`src/rtl/register_file_writeback_if.sv`:
```
// register_file_writeback_if: ALU/load result inputs, register file write port and forwarding lookup
// bundled between the pipeline (master) and the write-back stage (slave).
interface register_file_writeback_if #(
    parameter int WIDTH     = 32,
    parameter int REG_WIDTH = 5
);
    logic                 alu_valid;
    logic [REG_WIDTH-1:0] alu_rd;
    logic [WIDTH-1:0]     alu_data;
    logic                 ld_valid;
    logic                 ld_ready;
    logic [REG_WIDTH-1:0] ld_rd;
    logic [WIDTH-1:0]     ld_data;
    logic                 wr;
    logic [REG_WIDTH-1:0] waddr;
    logic [WIDTH-1:0]     wdata;
    logic [REG_WIDTH-1:0] rs1;
    logic [REG_WIDTH-1:0] rs2;
    logic                 fwd1_hit;
    logic [WIDTH-1:0]     fwd1_data;
    logic                 fwd2_hit;
    logic [WIDTH-1:0]     fwd2_data;
    logic                 busy;

    modport master (
        output alu_valid, alu_rd, alu_data, ld_valid, ld_rd, ld_data, rs1, rs2,
        input  ld_ready, wr, waddr, wdata, fwd1_hit, fwd1_data, fwd2_hit, fwd2_data, busy
    );

    modport slave (
        input  alu_valid, alu_rd, alu_data, ld_valid, ld_rd, ld_data, rs1, rs2,
        output ld_ready, wr, waddr, wdata, fwd1_hit, fwd1_data, fwd2_hit, fwd2_data, busy
    );
endinterface

```
`src/rtl/register_file_writeback.sv`:
```
// register_file_writeback: merges never-stalling ALU results and buffered load results onto the
// single register file write port, and forwards results not yet visible in the register file.
module register_file_writeback #(
    parameter int WIDTH     = 32,
    parameter int REG_WIDTH = 5,
    parameter int LD_DEPTH  = 2
) (
    input logic                         clk,
    input logic                         reset,
    register_file_writeback_if.slave    wb
);
    localparam int PW = LD_DEPTH > 1 ? $clog2(LD_DEPTH) : 1;
    localparam int CW = $clog2(LD_DEPTH + 1);

    logic [LD_DEPTH-1:0]  buf_vld_q, buf_vld_d;
    logic [REG_WIDTH-1:0] buf_rd_q   [LD_DEPTH];
    logic [REG_WIDTH-1:0] buf_rd_d   [LD_DEPTH];
    logic [WIDTH-1:0]     buf_data_q [LD_DEPTH];
    logic [WIDTH-1:0]     buf_data_d [LD_DEPTH];
    logic [PW-1:0]        head_q, head_d, tail_q, tail_d;
    logic [CW-1:0]        count_q, count_d;
    logic                 wr_q, wr_d;
    logic [REG_WIDTH-1:0] waddr_q, waddr_d;
    logic [WIDTH-1:0]     wdata_q, wdata_d;

    logic alu_sel, ld_fire, empty, pop, head_wr, direct, push;

    function automatic logic [PW-1:0] nxt(input logic [PW-1:0] p);
        return (p == PW'(LD_DEPTH - 1)) ? '0 : p + 1'b1;
    endfunction

    // Buffer entries are younger than the output register, so they win the lookup.
    function automatic logic [WIDTH:0] lookup(input logic [REG_WIDTH-1:0] rs);
        logic [WIDTH:0] r;
        r = '0;
        if (rs != '0) begin
            if (wr_q && waddr_q == rs) r = {1'b1, wdata_q};
            for (int i = 0; i < LD_DEPTH; i++)
                if (buf_vld_q[i] && buf_rd_q[i] == rs) r = {1'b1, buf_data_q[i]};
        end
        return r;
    endfunction

    assign wb.ld_ready = !reset && count_q < CW'(LD_DEPTH);
    assign empty       = count_q == '0;
    assign alu_sel     = wb.alu_valid && wb.alu_rd != '0;
    assign ld_fire     = wb.ld_valid && wb.ld_ready;
    assign pop         = !alu_sel && !empty;
    assign head_wr     = pop && buf_vld_q[head_q];
    assign direct      = !alu_sel && empty && ld_fire && wb.ld_rd != '0;
    assign push        = ld_fire && wb.ld_rd != '0 && !direct && !(alu_sel && wb.alu_rd == wb.ld_rd);

    assign wr_d    = alu_sel || head_wr || direct;
    assign waddr_d = alu_sel ? wb.alu_rd : head_wr ? buf_rd_q[head_q] : direct ? wb.ld_rd : waddr_q;
    assign wdata_d = alu_sel ? wb.alu_data : head_wr ? buf_data_q[head_q] : direct ? wb.ld_data : wdata_q;

    assign head_d  = pop ? nxt(head_q) : head_q;
    assign tail_d  = push ? nxt(tail_q) : tail_q;
    assign count_d = count_q + CW'(push) - CW'(pop);

    // Kills first, then pop clear, then push; a push never lands on the popped slot.
    always_comb begin
        buf_vld_d  = buf_vld_q;
        buf_rd_d   = buf_rd_q;
        buf_data_d = buf_data_q;
        for (int i = 0; i < LD_DEPTH; i++)
            if ((alu_sel && buf_rd_q[i] == wb.alu_rd) || (push && buf_rd_q[i] == wb.ld_rd))
                buf_vld_d[i] = 1'b0;
        if (pop) buf_vld_d[head_q] = 1'b0;
        if (push) begin
            buf_vld_d[tail_q]  = 1'b1;
            buf_rd_d[tail_q]   = wb.ld_rd;
            buf_data_d[tail_q] = wb.ld_data;
        end
    end

    always_ff @(posedge clk) begin
        if (reset) begin
            buf_vld_q  <= '0;
            buf_rd_q   <= '{default: '0};
            buf_data_q <= '{default: '0};
            head_q     <= '0;
            tail_q     <= '0;
            count_q    <= '0;
            wr_q       <= 1'b0;
            waddr_q    <= '0;
            wdata_q    <= '0;
        end else begin
            buf_vld_q  <= buf_vld_d;
            buf_rd_q   <= buf_rd_d;
            buf_data_q <= buf_data_d;
            head_q     <= head_d;
            tail_q     <= tail_d;
            count_q    <= count_d;
            wr_q       <= wr_d;
            waddr_q    <= waddr_d;
            wdata_q    <= wdata_d;
        end
    end

    assign wb.wr    = wr_q;
    assign wb.waddr = waddr_q;
    assign wb.wdata = wdata_q;
    assign wb.busy  = !empty || wr_q;
    assign {wb.fwd1_hit, wb.fwd1_data} = lookup(wb.rs1);
    assign {wb.fwd2_hit, wb.fwd2_data} = lookup(wb.rs2);
endmodule

```
`src/flat_wrapper.sv`:
```
// flat-port wrapper written by rule: the top's interface ports become plain ports
module register_file_writeback_flat 
#(
    parameter int WIDTH     = 32,
    parameter int REG_WIDTH = 5,
    parameter int LD_DEPTH  = 2
)
  (clk, reset, wb_alu_valid, wb_alu_rd, wb_alu_data, wb_ld_valid, wb_ld_rd, wb_ld_data, wb_rs1, wb_rs2, wb_ld_ready, wb_wr, wb_waddr, wb_wdata, wb_fwd1_hit, wb_fwd1_data, wb_fwd2_hit, wb_fwd2_data, wb_busy);
  register_file_writeback_if #(.WIDTH(WIDTH), .REG_WIDTH(REG_WIDTH)) wb_i ();
  input logic clk;
  input logic reset;
  input wire logic [$bits(wb_i.alu_valid)-1:0] wb_alu_valid;
  input wire logic [$bits(wb_i.alu_rd)-1:0] wb_alu_rd;
  input wire logic [$bits(wb_i.alu_data)-1:0] wb_alu_data;
  input wire logic [$bits(wb_i.ld_valid)-1:0] wb_ld_valid;
  input wire logic [$bits(wb_i.ld_rd)-1:0] wb_ld_rd;
  input wire logic [$bits(wb_i.ld_data)-1:0] wb_ld_data;
  input wire logic [$bits(wb_i.rs1)-1:0] wb_rs1;
  input wire logic [$bits(wb_i.rs2)-1:0] wb_rs2;
  output wire logic [$bits(wb_i.ld_ready)-1:0] wb_ld_ready;
  output wire logic [$bits(wb_i.wr)-1:0] wb_wr;
  output wire logic [$bits(wb_i.waddr)-1:0] wb_waddr;
  output wire logic [$bits(wb_i.wdata)-1:0] wb_wdata;
  output wire logic [$bits(wb_i.fwd1_hit)-1:0] wb_fwd1_hit;
  output wire logic [$bits(wb_i.fwd1_data)-1:0] wb_fwd1_data;
  output wire logic [$bits(wb_i.fwd2_hit)-1:0] wb_fwd2_hit;
  output wire logic [$bits(wb_i.fwd2_data)-1:0] wb_fwd2_data;
  output wire logic [$bits(wb_i.busy)-1:0] wb_busy;
  assign wb_i.alu_valid = wb_alu_valid;
  assign wb_i.alu_rd = wb_alu_rd;
  assign wb_i.alu_data = wb_alu_data;
  assign wb_i.ld_valid = wb_ld_valid;
  assign wb_i.ld_rd = wb_ld_rd;
  assign wb_i.ld_data = wb_ld_data;
  assign wb_i.rs1 = wb_rs1;
  assign wb_i.rs2 = wb_rs2;
  assign wb_ld_ready = wb_i.ld_ready;
  assign wb_wr = wb_i.wr;
  assign wb_waddr = wb_i.waddr;
  assign wb_wdata = wb_i.wdata;
  assign wb_fwd1_hit = wb_i.fwd1_hit;
  assign wb_fwd1_data = wb_i.fwd1_data;
  assign wb_fwd2_hit = wb_i.fwd2_hit;
  assign wb_fwd2_data = wb_i.fwd2_data;
  assign wb_busy = wb_i.busy;
  register_file_writeback #(.WIDTH(WIDTH), .REG_WIDTH(REG_WIDTH), .LD_DEPTH(LD_DEPTH)) u_core (.clk(clk), .reset(reset), .wb(wb_i));
endmodule
```
`config.mk`:
```
export PLATFORM = asap7
export DESIGN_NAME = register_file_writeback_flat
export DESIGN_NICKNAME = d
export VERILOG_FILES = /design/src/rtl/register_file_writeback_if.sv /design/src/rtl/register_file_writeback.sv /design/src/flat_wrapper.sv
export SDC_FILE = /design/constraint.sdc
export NUM_CORES = 1
export LEC_CHECK = 0
export BUFFER_PORTS_ARGS = -buffer_cell BUFx2_ASAP7_75t_R
export CAP_MARGIN = 20
export CORE_MARGIN = 1
export CORE_UTILIZATION = 52
export CORNER = BC
export CTS_CLUSTER_SIZE = 28
export DETAILED_ROUTE_END_ITERATION = 6
export PLACE_DENSITY = 0.8
export SKIP_CTS_REPAIR_TIMING = 1
export SLEW_MARGIN = 30
export SYNTH_ARGS = -nofsm -noshare
export SYNTH_HDL_FRONTEND = slang
export SYNTH_SLANG_ARGS = --single-unit
```
`constraint.sdc`:
```
# times in ps, capacitances in fF
create_clock -name clk -period 205 [get_ports clk]
set_input_delay 30.75 -clock clk [delete_from_list [all_inputs] [get_ports clk]]
set_output_delay 30.75 -clock clk [all_outputs]
set_load 2 [all_outputs]
```
Word-level counts from Yosys, hierarchy flattened
Cells that the tools add are included.
{"block": "op_classes", "muxes": 38, "add_sub_neg": 4, "n_div": 0, "bitwise": 5, "shifts": 0, "order_cmp": 8, "reduce_logical": 41, "multipliers": 0, "n_eq_ne": 11}
{"cell": "2-to-1 mux 33 bit", "count": 8}
{"cell": "2-to-1 mux 32 bit", "count": 7}
{"cell": "bitwise mux 64 bit", "count": 1}
{"cell": "== test 5 bit", "count": 11}
{"cell": "2-to-1 mux 5 bit", "count": 7}
{"cell": "demux 32 bit (select 1 bit)", "count": 1}
{"cell": "logical AND 1 bit", "count": 25}
{"cell": "nonzero test 5 bit", "count": 4}
{"cell": "bitwise mux 10 bit", "count": 1}
{"cell": "2-to-1 mux 1 bit", "count": 8}
{"cell": "demux 5 bit (select 1 bit)", "count": 1}
{"cell": "logical NOT 1 bit", "count": 5}
{"cell": "logical OR 1 bit", "count": 5}
{"cell": "greater-or-equal comparator 2 bit, second input constant", "count": 2}
{"cell": "less-than comparator 1 x 2 -> 1 bit, second input constant", "count": 2}
{"cell": "2-to-1 mux 2 bit", "count": 2}
{"cell": "inverter 1 -> 2 bit", "count": 2}
{"cell": "nonzero test 3 bit", "count": 1}
{"cell": "adder 1 bit, second input constant", "count": 2}
{"cell": "adder 2 x 1 -> 2 bit", "count": 1}
{"cell": "bitwise AND 2 bit", "count": 1}
{"cell": "demux 1 bit (select 1 bit)", "count": 2}
{"cell": "greater-or-equal comparator 1 bit, second input constant", "count": 2}
{"cell": "logical NOT 2 bit", "count": 1}
{"cell": "other kinds (5)", "count": 5}
{"block": "totals", "mem_bits_ro": 0, "register_bits": 118, "output_inout_bits": 106, "in_bits": 88, "wordCells": 118, "mem_count": 0, "ramBits": 0, "latch_bits": 0}

Logic depth before layout (Yosys ltp)
Gate-level depths: netlist of run 1.
{"block": "logic_depth", "word_depth": 16, "depth_mapped": 8, "mapped_depth_nobuf": 5}

Least setup slack after synthesis of run 1
No wires, ideal clock.
{"block": "synth_path", "path_kind": "register -> output", "startpoint": "reg u_core.buf_rd_q[3] (netlist bit)", "endpoint": "out wb_fwd2_data[18]", "slack_ps": -28.1, "stages_incl_launch_ff": 7, "arrival_time_ps": 202.3, "cell_sequence": "DFFHQNx1 > BUFx2 > XNOR2x2 > OR4x1 > NOR3x1 > BUFx2 > OA31x2"}
{"block": "synth_via", "elab_chain_cells": 4}
{"element": "from (decl)", "line_no": "register_file_writeback.sv:16", "text": "logic [REG_WIDTH-1:0] buf_rd_q [LD_DEPTH];"}
{"element": "from (signal assigned)", "line_no": "register_file_writeback.sv:90", "text": "buf_rd_q <= buf_rd_d;"}
{"element": "== test 5 bit", "line_no": "register_file_writeback.sv:39", "text": "if (buf_vld_q[i] && buf_rd_q[i] == rs) r = {1'b1, buf_data_q[i]};"}
{"element": "logical AND 1 bit", "line_no": "register_file_writeback.sv:39"}
{"element": "2-to-1 mux 33 bit", "line_no": "register_file_writeback.sv:39"}
{"element": "2-to-1 mux 33 bit", "line_no": "register_file_writeback.sv:36", "text": "if (rs != '0) begin"}
{"element": "to (decl)", "line_no": "flat_wrapper.sv:27", "text": "output wire logic [$bits(wb_i.fwd2_data)-1:0] wb_fwd2_data;"}
No other way between the ends.

Worst setup path after layout of run 1
{"block": "layout_path", "startpoint": "reg u_core.buf_rd_q[9] (netlist bit)", "endpoint": "out wb_fwd1_data[22]"}
{"block": "layout_via", "elab_chain_cells": 5}
{"element": "== test 5 bit", "line_no": "register_file_writeback.sv:39"}
{"element": "logical AND 1 bit", "line_no": "register_file_writeback.sv:39"}
{"element": "2-to-1 mux 33 bit (2 in series)", "line_no": "register_file_writeback.sv:39"}
{"element": "2-to-1 mux 33 bit", "line_no": "register_file_writeback.sv:36"}
{"element": "to (decl)", "line_no": "flat_wrapper.sv:25", "text": "output wire logic [$bits(wb_i.fwd1_data)-1:0] wb_fwd1_data;"}
No other way between the ends.

==> results of run 1 <==
[worst min-delay path by stage]
| stage | start | end | slack, ps | cells after the start |
|---|---|---|---|---|
| after global placement | u_core.wb.wdata[25] | u_core.wb.wdata[25] | 51 | 2 |
| final | wb_alu_data[1] | u_core.wb.wdata[1] | 0.7 | 3 |
| after floorplan | reset | u_core.buf_vld_q[0] | 38 | 2 |
| after CTS | wb_ld_data[19] | u_core.buf_data_q[51] | -11 | 2 |
| after detailed placement | u_core.wb.wdata[26] | u_core.wb.wdata[26] | 51 | 2 |
| after global routing | wb_alu_data[4] | u_core.wb.wdata[4] | -0.2 | 3 |
[report_power, final]
part / switching (W) / leakage, nW / internal (W)
sequential: 0.0000571 / 19.6 / 0.000943
clock: 0.000415 / 6.34 / 0.000877
combinational: 0.000288 / 101 / 0.000345
total: 0.000760 / 127 / 0.00217
[synthesized netlist by cell type]
| library cell | count | area [um2] |
|---|---|---|
| OA211x2 | 149 | 17.4 |
| DFFHQNx1 | 118 | 34.4 |
| INVx1 | 118 | 5.16 |
| BUFx2 | 99 | 7.22 |
| AO21x1 | 82 | 7.17 |
| OA21x2 | 63 | 6.43 |
| OR3x1 | 63 | 5.51 |
| AOI221x1 | 59 | 12.0 |
| NAND2x1 | 45 | 3.94 |
| AO221x1 | 38 | 5.54 |
| AO32x1 | 37 | 4.32 |
| XNOR2x2 | 25 | 4.01 |
| XOR2x2 | 25 | 4.01 |
| BUFx3 | 17 | 1.49 |
| AND2x2 | 14 | 1.22 |
| NOR3x1 | 9 | 1.44 |
| AND3x1 | 7 | 0.612 |
| OR4x1 | 7 | 0.714 |
| NOR2x1 | 6 | 0.525 |
| OR5x1 | 6 | 0.700 |
| AOI21x1 | 5 | 0.583 |
| BUFx6f | 5 | 0.729 |
| OA31x2 | 5 | 1.09 |
| AND4x1 | 3 | 0.306 |
| AND5x1 | 3 | 0.350 |
| AOI211x1 | 3 | 0.525 |
| AOI22x1 | 2 | 0.292 |
| BUFx4f | 2 | 0.233 |
| NAND2x2 | 2 | 0.292 |
| OA222x2 | 2 | 0.350 |
| OAI21x1 | 1 | 0.117 |
| OAI22x1 | 1 | 0.146 |
| OR2x2 | 1 | 0.0875 |
[cells by family after synthesis]
logic type / count (synthesis)
buffers and inverters: 241
AO/OA/AOI/OAI: 447
flip-flops: 118
XOR/XNOR: 50
AND/OR/NAND/NOR: 166
[cells in the final DEF (no fill, tap or decap), types with 8 or more instances in the layout]
master,Yosys,final
BUFx2,99,187
OA211x2,149,149
BUFx3,17,141
INVx1,118,117
DFFHQNx1,118,110
AO21x1,82,82
BUFx6f,5,68
OA21x2,63,63
OR3x1,63,60
AOI221x1,59,59
NAND2x1,45,43
AO221x1,38,37
AO32x1,37,37
XNOR2x2,25,25
XOR2x2,25,25
BUFx10,0,17
BUFx12f,0,9
DFFHQNx2,0,8
[sequential cells by signal (all words and copies together), names as in the netlist]
signal / flops
u_core.wb.wdata: 32
u_core.tail_q: 1
u_core.count_q: 2
u_core.buf_rd_q: 10
u_core.buf_data_q: 64
u_core.buf_vld_q: 2
u_core.wb.waddr: 5
u_core.wb.wr: 1
u_core.head_q: 1
[through the flow]
stage / instance area [um2] / hold WS [ps] / std cells / setup WS, ps
finish: 169 / 0.740 / 1457 / -108
global route: 169 / -0.169 / 1457 / -113
CTS: 156 / -11.2 / 1351 / -103
detailed placement: 149 / 51.1 / 1319 / -35.1
global placement: 149 / 50.9 / 1319 / -32.6
floorplan: 131 / 38.3 / 1022 / -18.0
[layer usage]
metal	up-vias	wire length (um)	global-route usage [%]
M1	4453	-	-
M2	6791	1320	31.9
M3	1362	2110	29.3
M4	151	654	3.57
M5	4	121	2.64
M6	0	2	0
M7	-	0	0
[area by class of cell]
cell class | instances | area, um2 | share of cell area (%)
tap | 116 | 3.38 | 2.00
sequential | 118 | 34.5 | 20.4
inverter | 118 | 5.18 | 3.06
multi-input combinational | 663 | 80.7 | 47.7
clock inverter | 5 | 0.394 | 0.232
clock buffer | 27 | 6.25 | 3.69
timing repair buffer | 410 | 38.9 | 23.0
[worst min-delay path, cell delays in order]
cell and delay (ps):
BUFx2 11, OA211x2 20, AO32x1 13
==> out/qor.yml, run 1 <==
die_h_um: 17.7
num_antenna_cells: 0
root_buffer: "BUFx4"
finalSetupTns_ps: -7471
cp_slowest_stage_delay_ps: 46
numCtsBuffers: 17
setup_viol: 179
gp_congestion: 0.611
r2r_end: "u_core.buf_data_q[12]"
p_total_w: 0.00293
synthSimpleGateAreaFrac_pct: 12.2
first_pass_iters: 4
p_leak_nw: 127
layout_setup_ws_ps: -108
yosysWarningCount: 1
grt_pass1_vias: 10700
utilization_pct: 68.8
hold_path_class: "input port to flop"
crit_family: "simple AND/OR/NAND/NOR gates"
portBuffers: 193
final.fill_count: 1123
fin_nets: 1416
min_period_ps: 313
htree_num_levels: 4
synth_nets: 1110
grt_usage_pct: 13.9
ys_seq_elements: 118
syn_avg_cell_area_um2: 0.126
endpoint: "wb_fwd1_data[22]"
synth_fa_ha_area_share_pct: 0
rsz0062_at_grt: "true"
report.final.slew_viol_count: 0
avgRoutedWirePerCell_um: 2.89
crit_arrival_ps: 282
cts_num_sinks: 118
finalClockSkew_ps: 3.85
synthXorXnorAreaFrac_pct: 6.22
io_pins: 194
worstSetupPathDepth: 7
core_area_um2: 246
synthToLayoutAreaGrowth_pct: 31.3
worst_slew_pin_slew_ps: 162
drt-total-wl_mm: 4.21
design.die.area_um2: 315
drc: 0
cp.required_ps: 174
reg2regPathDepth: 9
drive_gt1_share_pct: 55.6
path_clk_slew_ps: 12
vias: 12800
clock.fmax_mhz: 3200
synth_comb_area_leader: "compound AO/OA/AOI/OAI gates"
fp.dieW_um: 17.7
rows: 58
violations: "setup timing"
grt_pass1_wl_mm: 5.71
cts_tree: "built"
grt_max_degree: 119
dp_hpwl_mm: 2.67
r2r_start: "u_core.count_q[1]"
drv_cap: 0
powerDensity_nw_per_um2: 17300
routed_via_density: 8.76
hold_violations: 0
max_slew_margin_pct: 49.3
drt_iter0_drc: 378
crit_chain: "XNOR2x2 > OR4x1 > OR3x2 > BUFx6f > OA21x2 > AOI221x1 > BUFx3"
end_kind: "output pin"
cp_max_fo: 7
synthCells: 1022
worstSetupStartpoint: "u_core.buf_rd_q[9]"
vdd_drop_max_mv: 8.17
clk_latency_ps: 63
startpoint_type: "flop"
crit_slowest_cell: "DFFHQNx1"
r2r_slack_ps: -18
synth_cell_types: 33
path_buf_inv: 2
grt_overflow_total: 0
syn_area_um2: 129
crit_type: "flop to output pin"
synth-compound-area-share_pct: 43.4
run_status: "complete, but fails checks"
synth-seq-area-share_pct: 26.7
ant_nets: 0
cts_buffer_depth: 2
post-route-period-util_pct: 153
start_util_pct: 52.4
Power figures use the tool's default switching activity.
==> run 2: changes to the inputs <==
--- a/config.mk
+++ b/config.mk
@@ -8,11 +8,12 @@
 export BUFFER_PORTS_ARGS = -buffer_cell BUFx2_ASAP7_75t_R
 export CAP_MARGIN = 20
 export CORE_MARGIN = 1
-export CORE_UTILIZATION = 52
+export CORE_UTILIZATION = 53
 export CORNER = BC
+export CTS_BUF_LIST = BUFx8_ASAP7_75t_R
 export CTS_CLUSTER_SIZE = 28
 export DETAILED_ROUTE_END_ITERATION = 6
-export PLACE_DENSITY = 0.8
+export PLACE_DENSITY = 0.81
 export SKIP_CTS_REPAIR_TIMING = 1
 export SLEW_MARGIN = 30
 export SYNTH_ARGS = -nofsm -noshare
==> run 2 against run 1 <==
Compared with the run above: the run still ends with setup timing unresolved; largest cell class unchanged; non-clock buffer count down 91; hold slack better by 3.2 ps; sequential cell count unchanged; largest power group is now sequential cells; maximum frequency up 5.8%; worst setup slack better by 17 ps; global-route usage up 0.11 points; combinational power down 12%; highest routed layer is now M5.
==> out/qor.yml, run 2 (synthesis gave the netlist of run 1 again) <==
end_kind: "output pin"
synthToLayoutAreaGrowth_pct: 22.1
cts_tree: "built"
portBuffers: 193
powerDensity_nw_per_um2: 15400
ant_nets: 0
drt-total-wl_mm: 3.79
r2r_slack_ps: -16
fp.dieW_um: 17.6
rows: 57
cts_num_sinks: 118
routed_via_density: 8.80
finalNonFillerCells: 1364
path_clk_slew_ps: 13
clock.fmax_mhz: 3380
finalClockSkew_ps: 4.02
grt.m2_usage_pct: 31.3
numCtsBuffers: 17
crit_chain: "XNOR2x2 > OR4x1 > OR3x2 > BUFx3 > OA21x2 > AOI221x1 > BUFx2"
dp_cells: 1320
use_m4_pct: 4.38
drv_cap: 0
p_leak_nw: 114
rsz0062_at_grt: "true"
startpoint_type: "flop"
hold_violations: 0
num_antenna_cells: 0
worst_slew_pin_slew_ps: 162
largest-register: "u_core.buf_data_q"
final.fill_count: 1205
max_slew_margin_pct: 49.3
r2r_start: "u_core.buf_vld_q[0]"
vdd_drop_max_mv: 8.53
busiest_layer: "M2"
crit_arrival_ps: 265
multiInputGateArea_um2: 80.4
report.final.slew_viol_count: 0
grt_pass1_vias: 10700
hold_path_class: "input port to flop"
cp.required_ps: 174
utilization_pct: 65.8
core_area_um2: 239
cp_max_fo: 5
first_pass_iters: 5
holdPathStages: 2
grt_overflow_total: 0
design.die.area_um2: 310
cp_slowest_stage_delay_ps: 49
drt_iter0_drc: 376
drc: 0
grt_max_degree: 117
start_util_pct: 53.9
wl_m2_mm: 1.18
worstSetupStartpoint: "u_core.buf_rd_q[8]"
violations: "setup timing"
layout_setup_ws_ps: -90.5
wl_m4_um: 628
avgRoutedWirePerCell_um: 2.78
grt_pass1_wl_mm: 5.55
fin_nets: 1325
htree_num_levels: 4
setup_viol: 102
dp_hpwl_mm: 2.66
gp_congestion: 0.626
m3_usage_pct: 29.0
run_status: "complete, but fails checks"
endpoint: "wb_fwd1_data[25]"
final_common_cell: "OA211x2"
regArea_um2: 34.5
reg2regPathDepth: 7
clk_latency_ps: 49
die_h_um: 17.6
root_buffer: "BUFx8"
drive_gt1_share_pct: 52.0
wl_m3_mm: 1.85
crit_slowest_cell: "DFFHQNx2"
layout_common_cells: "OA211x2 (149), BUFx2 (139), BUFx3 (126)"
post-route-period-util_pct: 144
largest_reg_flops: 64
r2r_end: "u_core.wb.wdata[12]"
grt_usage_pct: 14.0
min_period_ps: 296
cts_buffer_depth: 2
vias: 12000
io_pins: 194
crit_type: "flop to output pin"
==> run 2: cell types whose count changed in the layout (fill, tap and decap cells not counted), sizes merged <==
cell	delta
CKINVDC	+2
INV	+7
BUF	-100
==> run 2: how the worst min path moves through the flow <==
stage / end / slack (ps) / from
6_report: u_core.buf_data_q[0] / 4 / wb_ld_data[0]
5_1_grt: u_core.buf_data_q[0] / 2 / wb_ld_data[0]
4_1_cts: u_core.buf_data_q[1] / 2 / wb_ld_data[1]
3_5_place_dp: u_core.wb.wdata[3] / 52 / u_core.wb.wdata[3]
3_3_place_gp: u_core.wb.wdata[25] / 51 / u_core.wb.wdata[25]
2_1_floorplan: u_core.buf_vld_q[0] / 38 / reset
==> run 2: area by class of cell <==
cell class | count | area share, %
Clock inverter | 14 | 1.06
Timing Repair Buffer | 319 | 18.5
Inverter | 118 | 3.29
Clock buffer | 18 | 2.00
Tap cell | 114 | 2.11
Sequential cell | 118 | 21.9
Multi-Input combinational cell | 663 | 51.1
==> run 2: metrics by stage <==
stage	instance area [um2]	setup TNS [ps]	power, W	worst slack (ps)	hold slack, ps
detailed placement	150	-4510	0.00156	-35.9	52.0
global placement	150	-4293	0.00156	-34.7	51.2
global route	157	-6410	0.00246	-95.1	1.53
CTS	155	-5479	0.00240	-88.1	1.74
floorplan	131	-810	0.00140	-18.0	38.3
finish	157	-6005	0.00242	-90.5	3.99
==> run 2: power by group <==
group          switching, W  total, W  internal, W
logic              0.000263  0.000559     0.000296
clock network      0.000422  0.000861     0.000439
registers         0.0000571  0.000999     0.000942
total              0.000742   0.00242      0.00168
==> run 2: routing by layer <==
layer  up-vias  part of all wire, %
M6           0                    0
M1        4271                    -
M5           0                  3.6
M2        6344                   31
M7           -                    0
M3        1220                   49
M4         163                   17
==> run 2: worst max-delay path: cells and delay by family, from the launching register on <==
kind,cells,cell delay [ps]
AOI/OAI and AO/OA,2,30
xor gates and xnor gates,1,27
buffers and inverters,2,40
DFF,1,49
and+or+nand+nor,2,68
==> run 3: changes to the inputs <==
--- a/config.mk
+++ b/config.mk
@@ -7,13 +7,14 @@
 export LEC_CHECK = 0
 export BUFFER_PORTS_ARGS = -buffer_cell BUFx2_ASAP7_75t_R
 export CAP_MARGIN = 20
-export CORE_MARGIN = 1
 export CORE_UTILIZATION = 53
 export CORNER = BC
 export CTS_BUF_LIST = BUFx8_ASAP7_75t_R
+export CTS_CLUSTER_DIAMETER = 25
 export CTS_CLUSTER_SIZE = 28
 export DETAILED_ROUTE_END_ITERATION = 6
 export PLACE_DENSITY = 0.81
+export RECOVER_POWER = 50
 export SKIP_CTS_REPAIR_TIMING = 1
 export SLEW_MARGIN = 30
 export SYNTH_ARGS = -nofsm -noshare
==> run 3 against run 2 <==
Compared with the run above: total power barely moved; clock power about the same; first-iteration DRC count decreased by 8.2%; clock-buffer cell count unchanged; combinational power barely moved; sequential cell count unchanged; maximum frequency barely moved; cell count is the same; die area stayed put; non-clock buffer count stayed put; the flow still finishes with violations (setup timing); final area about the same.
==> out/qor.yml, run 3 (synthesis gave the netlist of run 1 again) <==
utilization_pct: 65.8
design.die.area_um2: 310
cts_tree: "built"
first_pass_iters: 4
cp.required_ps: 174
drive_gt1_share_pct: 51.9
hold_path_class: "input port to flop"
avgRoutedWirePerCell_um: 2.77
cts_num_sinks: 118
root_buffer: "BUFx8"
io_pins: 194
grt_max_degree: 117
fin_area_um2: 157
dp_hpwl_mm: 2.66
final.fill_count: 1206
clk_latency_ps: 51
layout_common_cells: "OA211x2 (149), BUFx2 (139), BUFx3 (126)"
portBuffers: 193
cts_buffer_depth: 2
post-route-period-util_pct: 144
sw_frac_of_total_pct: 30.7
rows: 57
largest-register: "u_core.buf_data_q"
max_slew_margin_pct: 56.3
gp_congestion: 0.626
worst_slew_pin_slew_ps: 140
vias: 12000
vdd_drop_max_mv: 8.55
drt_iter0_drc: 345
holdPathStages: 2
clock.fmax_mhz: 3380
path_clk_slew_ps: 14
grt_usage_pct: 14.0
start_util_pct: 53.9
run_status: "complete, but fails checks"
ant_nets: 0
routed_via_density: 8.80
end_kind: "output pin"
min_period_ps: 295
dp_cells: 1320
crit_type: "flop to output pin"
pwr-share-clk_pct: 35.6
grt_pass1_wl_mm: 5.55
powerDensity_nw_per_um2: 15400
fp.dieW_um: 17.6
rsz0062_at_grt: "true"
num_antenna_cells: 0
internal-power_w: 0.00168
crit_arrival_ps: 265
grt_overflow_total: 0
grt_pass1_vias: 10700
numCtsBuffers: 17
finalSetupTns_ps: -6072
final_common_cell: "OA211x2"
reg2regPathDepth: 7
regArea_um2: 34.5
report.final.slew_viol_count: 0
synthToLayoutAreaGrowth_pct: 22.1
p_leak_nw: 114
drc: 0
placed_area_um2: 150
cp_max_fo: 5
core_area_um2: 239
die_h_um: 17.6
p_seq_share_pct: 41.3
r2r_slack_ps: -16
pwr-share-comb_pct: 23.1
layout_setup_ws_ps: -90.5
violations: "setup timing"
fin_nets: 1325
htree_num_levels: 4
hold_violations: 0
startpoint_type: "flop"
drv_cap: 0
largest_reg_flops: 64
p_switching_w: 0.000741
drt-total-wl_mm: 3.79
multiInputGateArea_um2: 80.4
finalNonFillerCells: 1364
setup_viol: 119
finalClockSkew_ps: 5.65
## run 3: cell count changes in the layout (fill, tap and decap cells not counted)
cell,before,now
DFFHQNx1,110,111
DFFHQNx2,8,7
## run 3: area by class of cell
class / instances / share of cell area (%)
Multi-Input combinational cell: 663 / 51.1
Clock inverter: 14 / 1.06
Timing Repair Buffer: 319 / 18.5
Inverter: 118 / 3.29
Clock buffer: 18 / 2.00
Tap cell: 114 / 2.11
Sequential cell: 118 / 21.9
## run 3: stage by stage
stage                     hold slack, ps  power, W  setup WS (ps)
final                               2.09   0.00242          -90.5
after CTS                           1.74   0.00240          -88.1
after detailed placement            52.0   0.00156          -35.9
after global placement              51.2   0.00156          -34.7
after floorplan                     38.3   0.00140          -18.0
after global routing                1.53   0.00246          -95.1
## run 3: worst max-delay path, cell delays in order (launching register included)
cell and delay [ps]:
DFFHQNx2 49, XNOR2x2 27, OR4x1 30, OR3x2 37, BUFx3 21, OA21x2 18
AOI221x1 11, BUFx2 18
## run 3: final timing paths
check | start | to
setup reg to reg | u_core.buf_vld_q[0] | u_core.wb.wdata[13]
setup / recovery | u_core.buf_rd_q[8] | wb_fwd1_data[23]
hold / removal | wb_ld_data[0] | u_core.buf_data_q[0]
hold reg to reg | u_core.wb.wdata[3] | u_core.wb.wdata[3]
## run 3: power by group through the flow
stage          sequential (W)  clock [W]  combinational (W)
2_1_floorplan         0.00101          0           0.000390
3_3_place_gp          0.00102          0           0.000536
3_5_place_dp          0.00102          0           0.000540
4_1_cts              0.000998   0.000857           0.000542
5_1_grt               0.00100   0.000882           0.000576
6_report             0.000999   0.000861           0.000558
## run 3: per-layer routing
metal  routed length (um)  track usage (%)
M2                   1200             31.3
M3                   1850             29.0
M4                    598             4.38
M5                    140             3.53
M6                      0                0
M7                      0                0
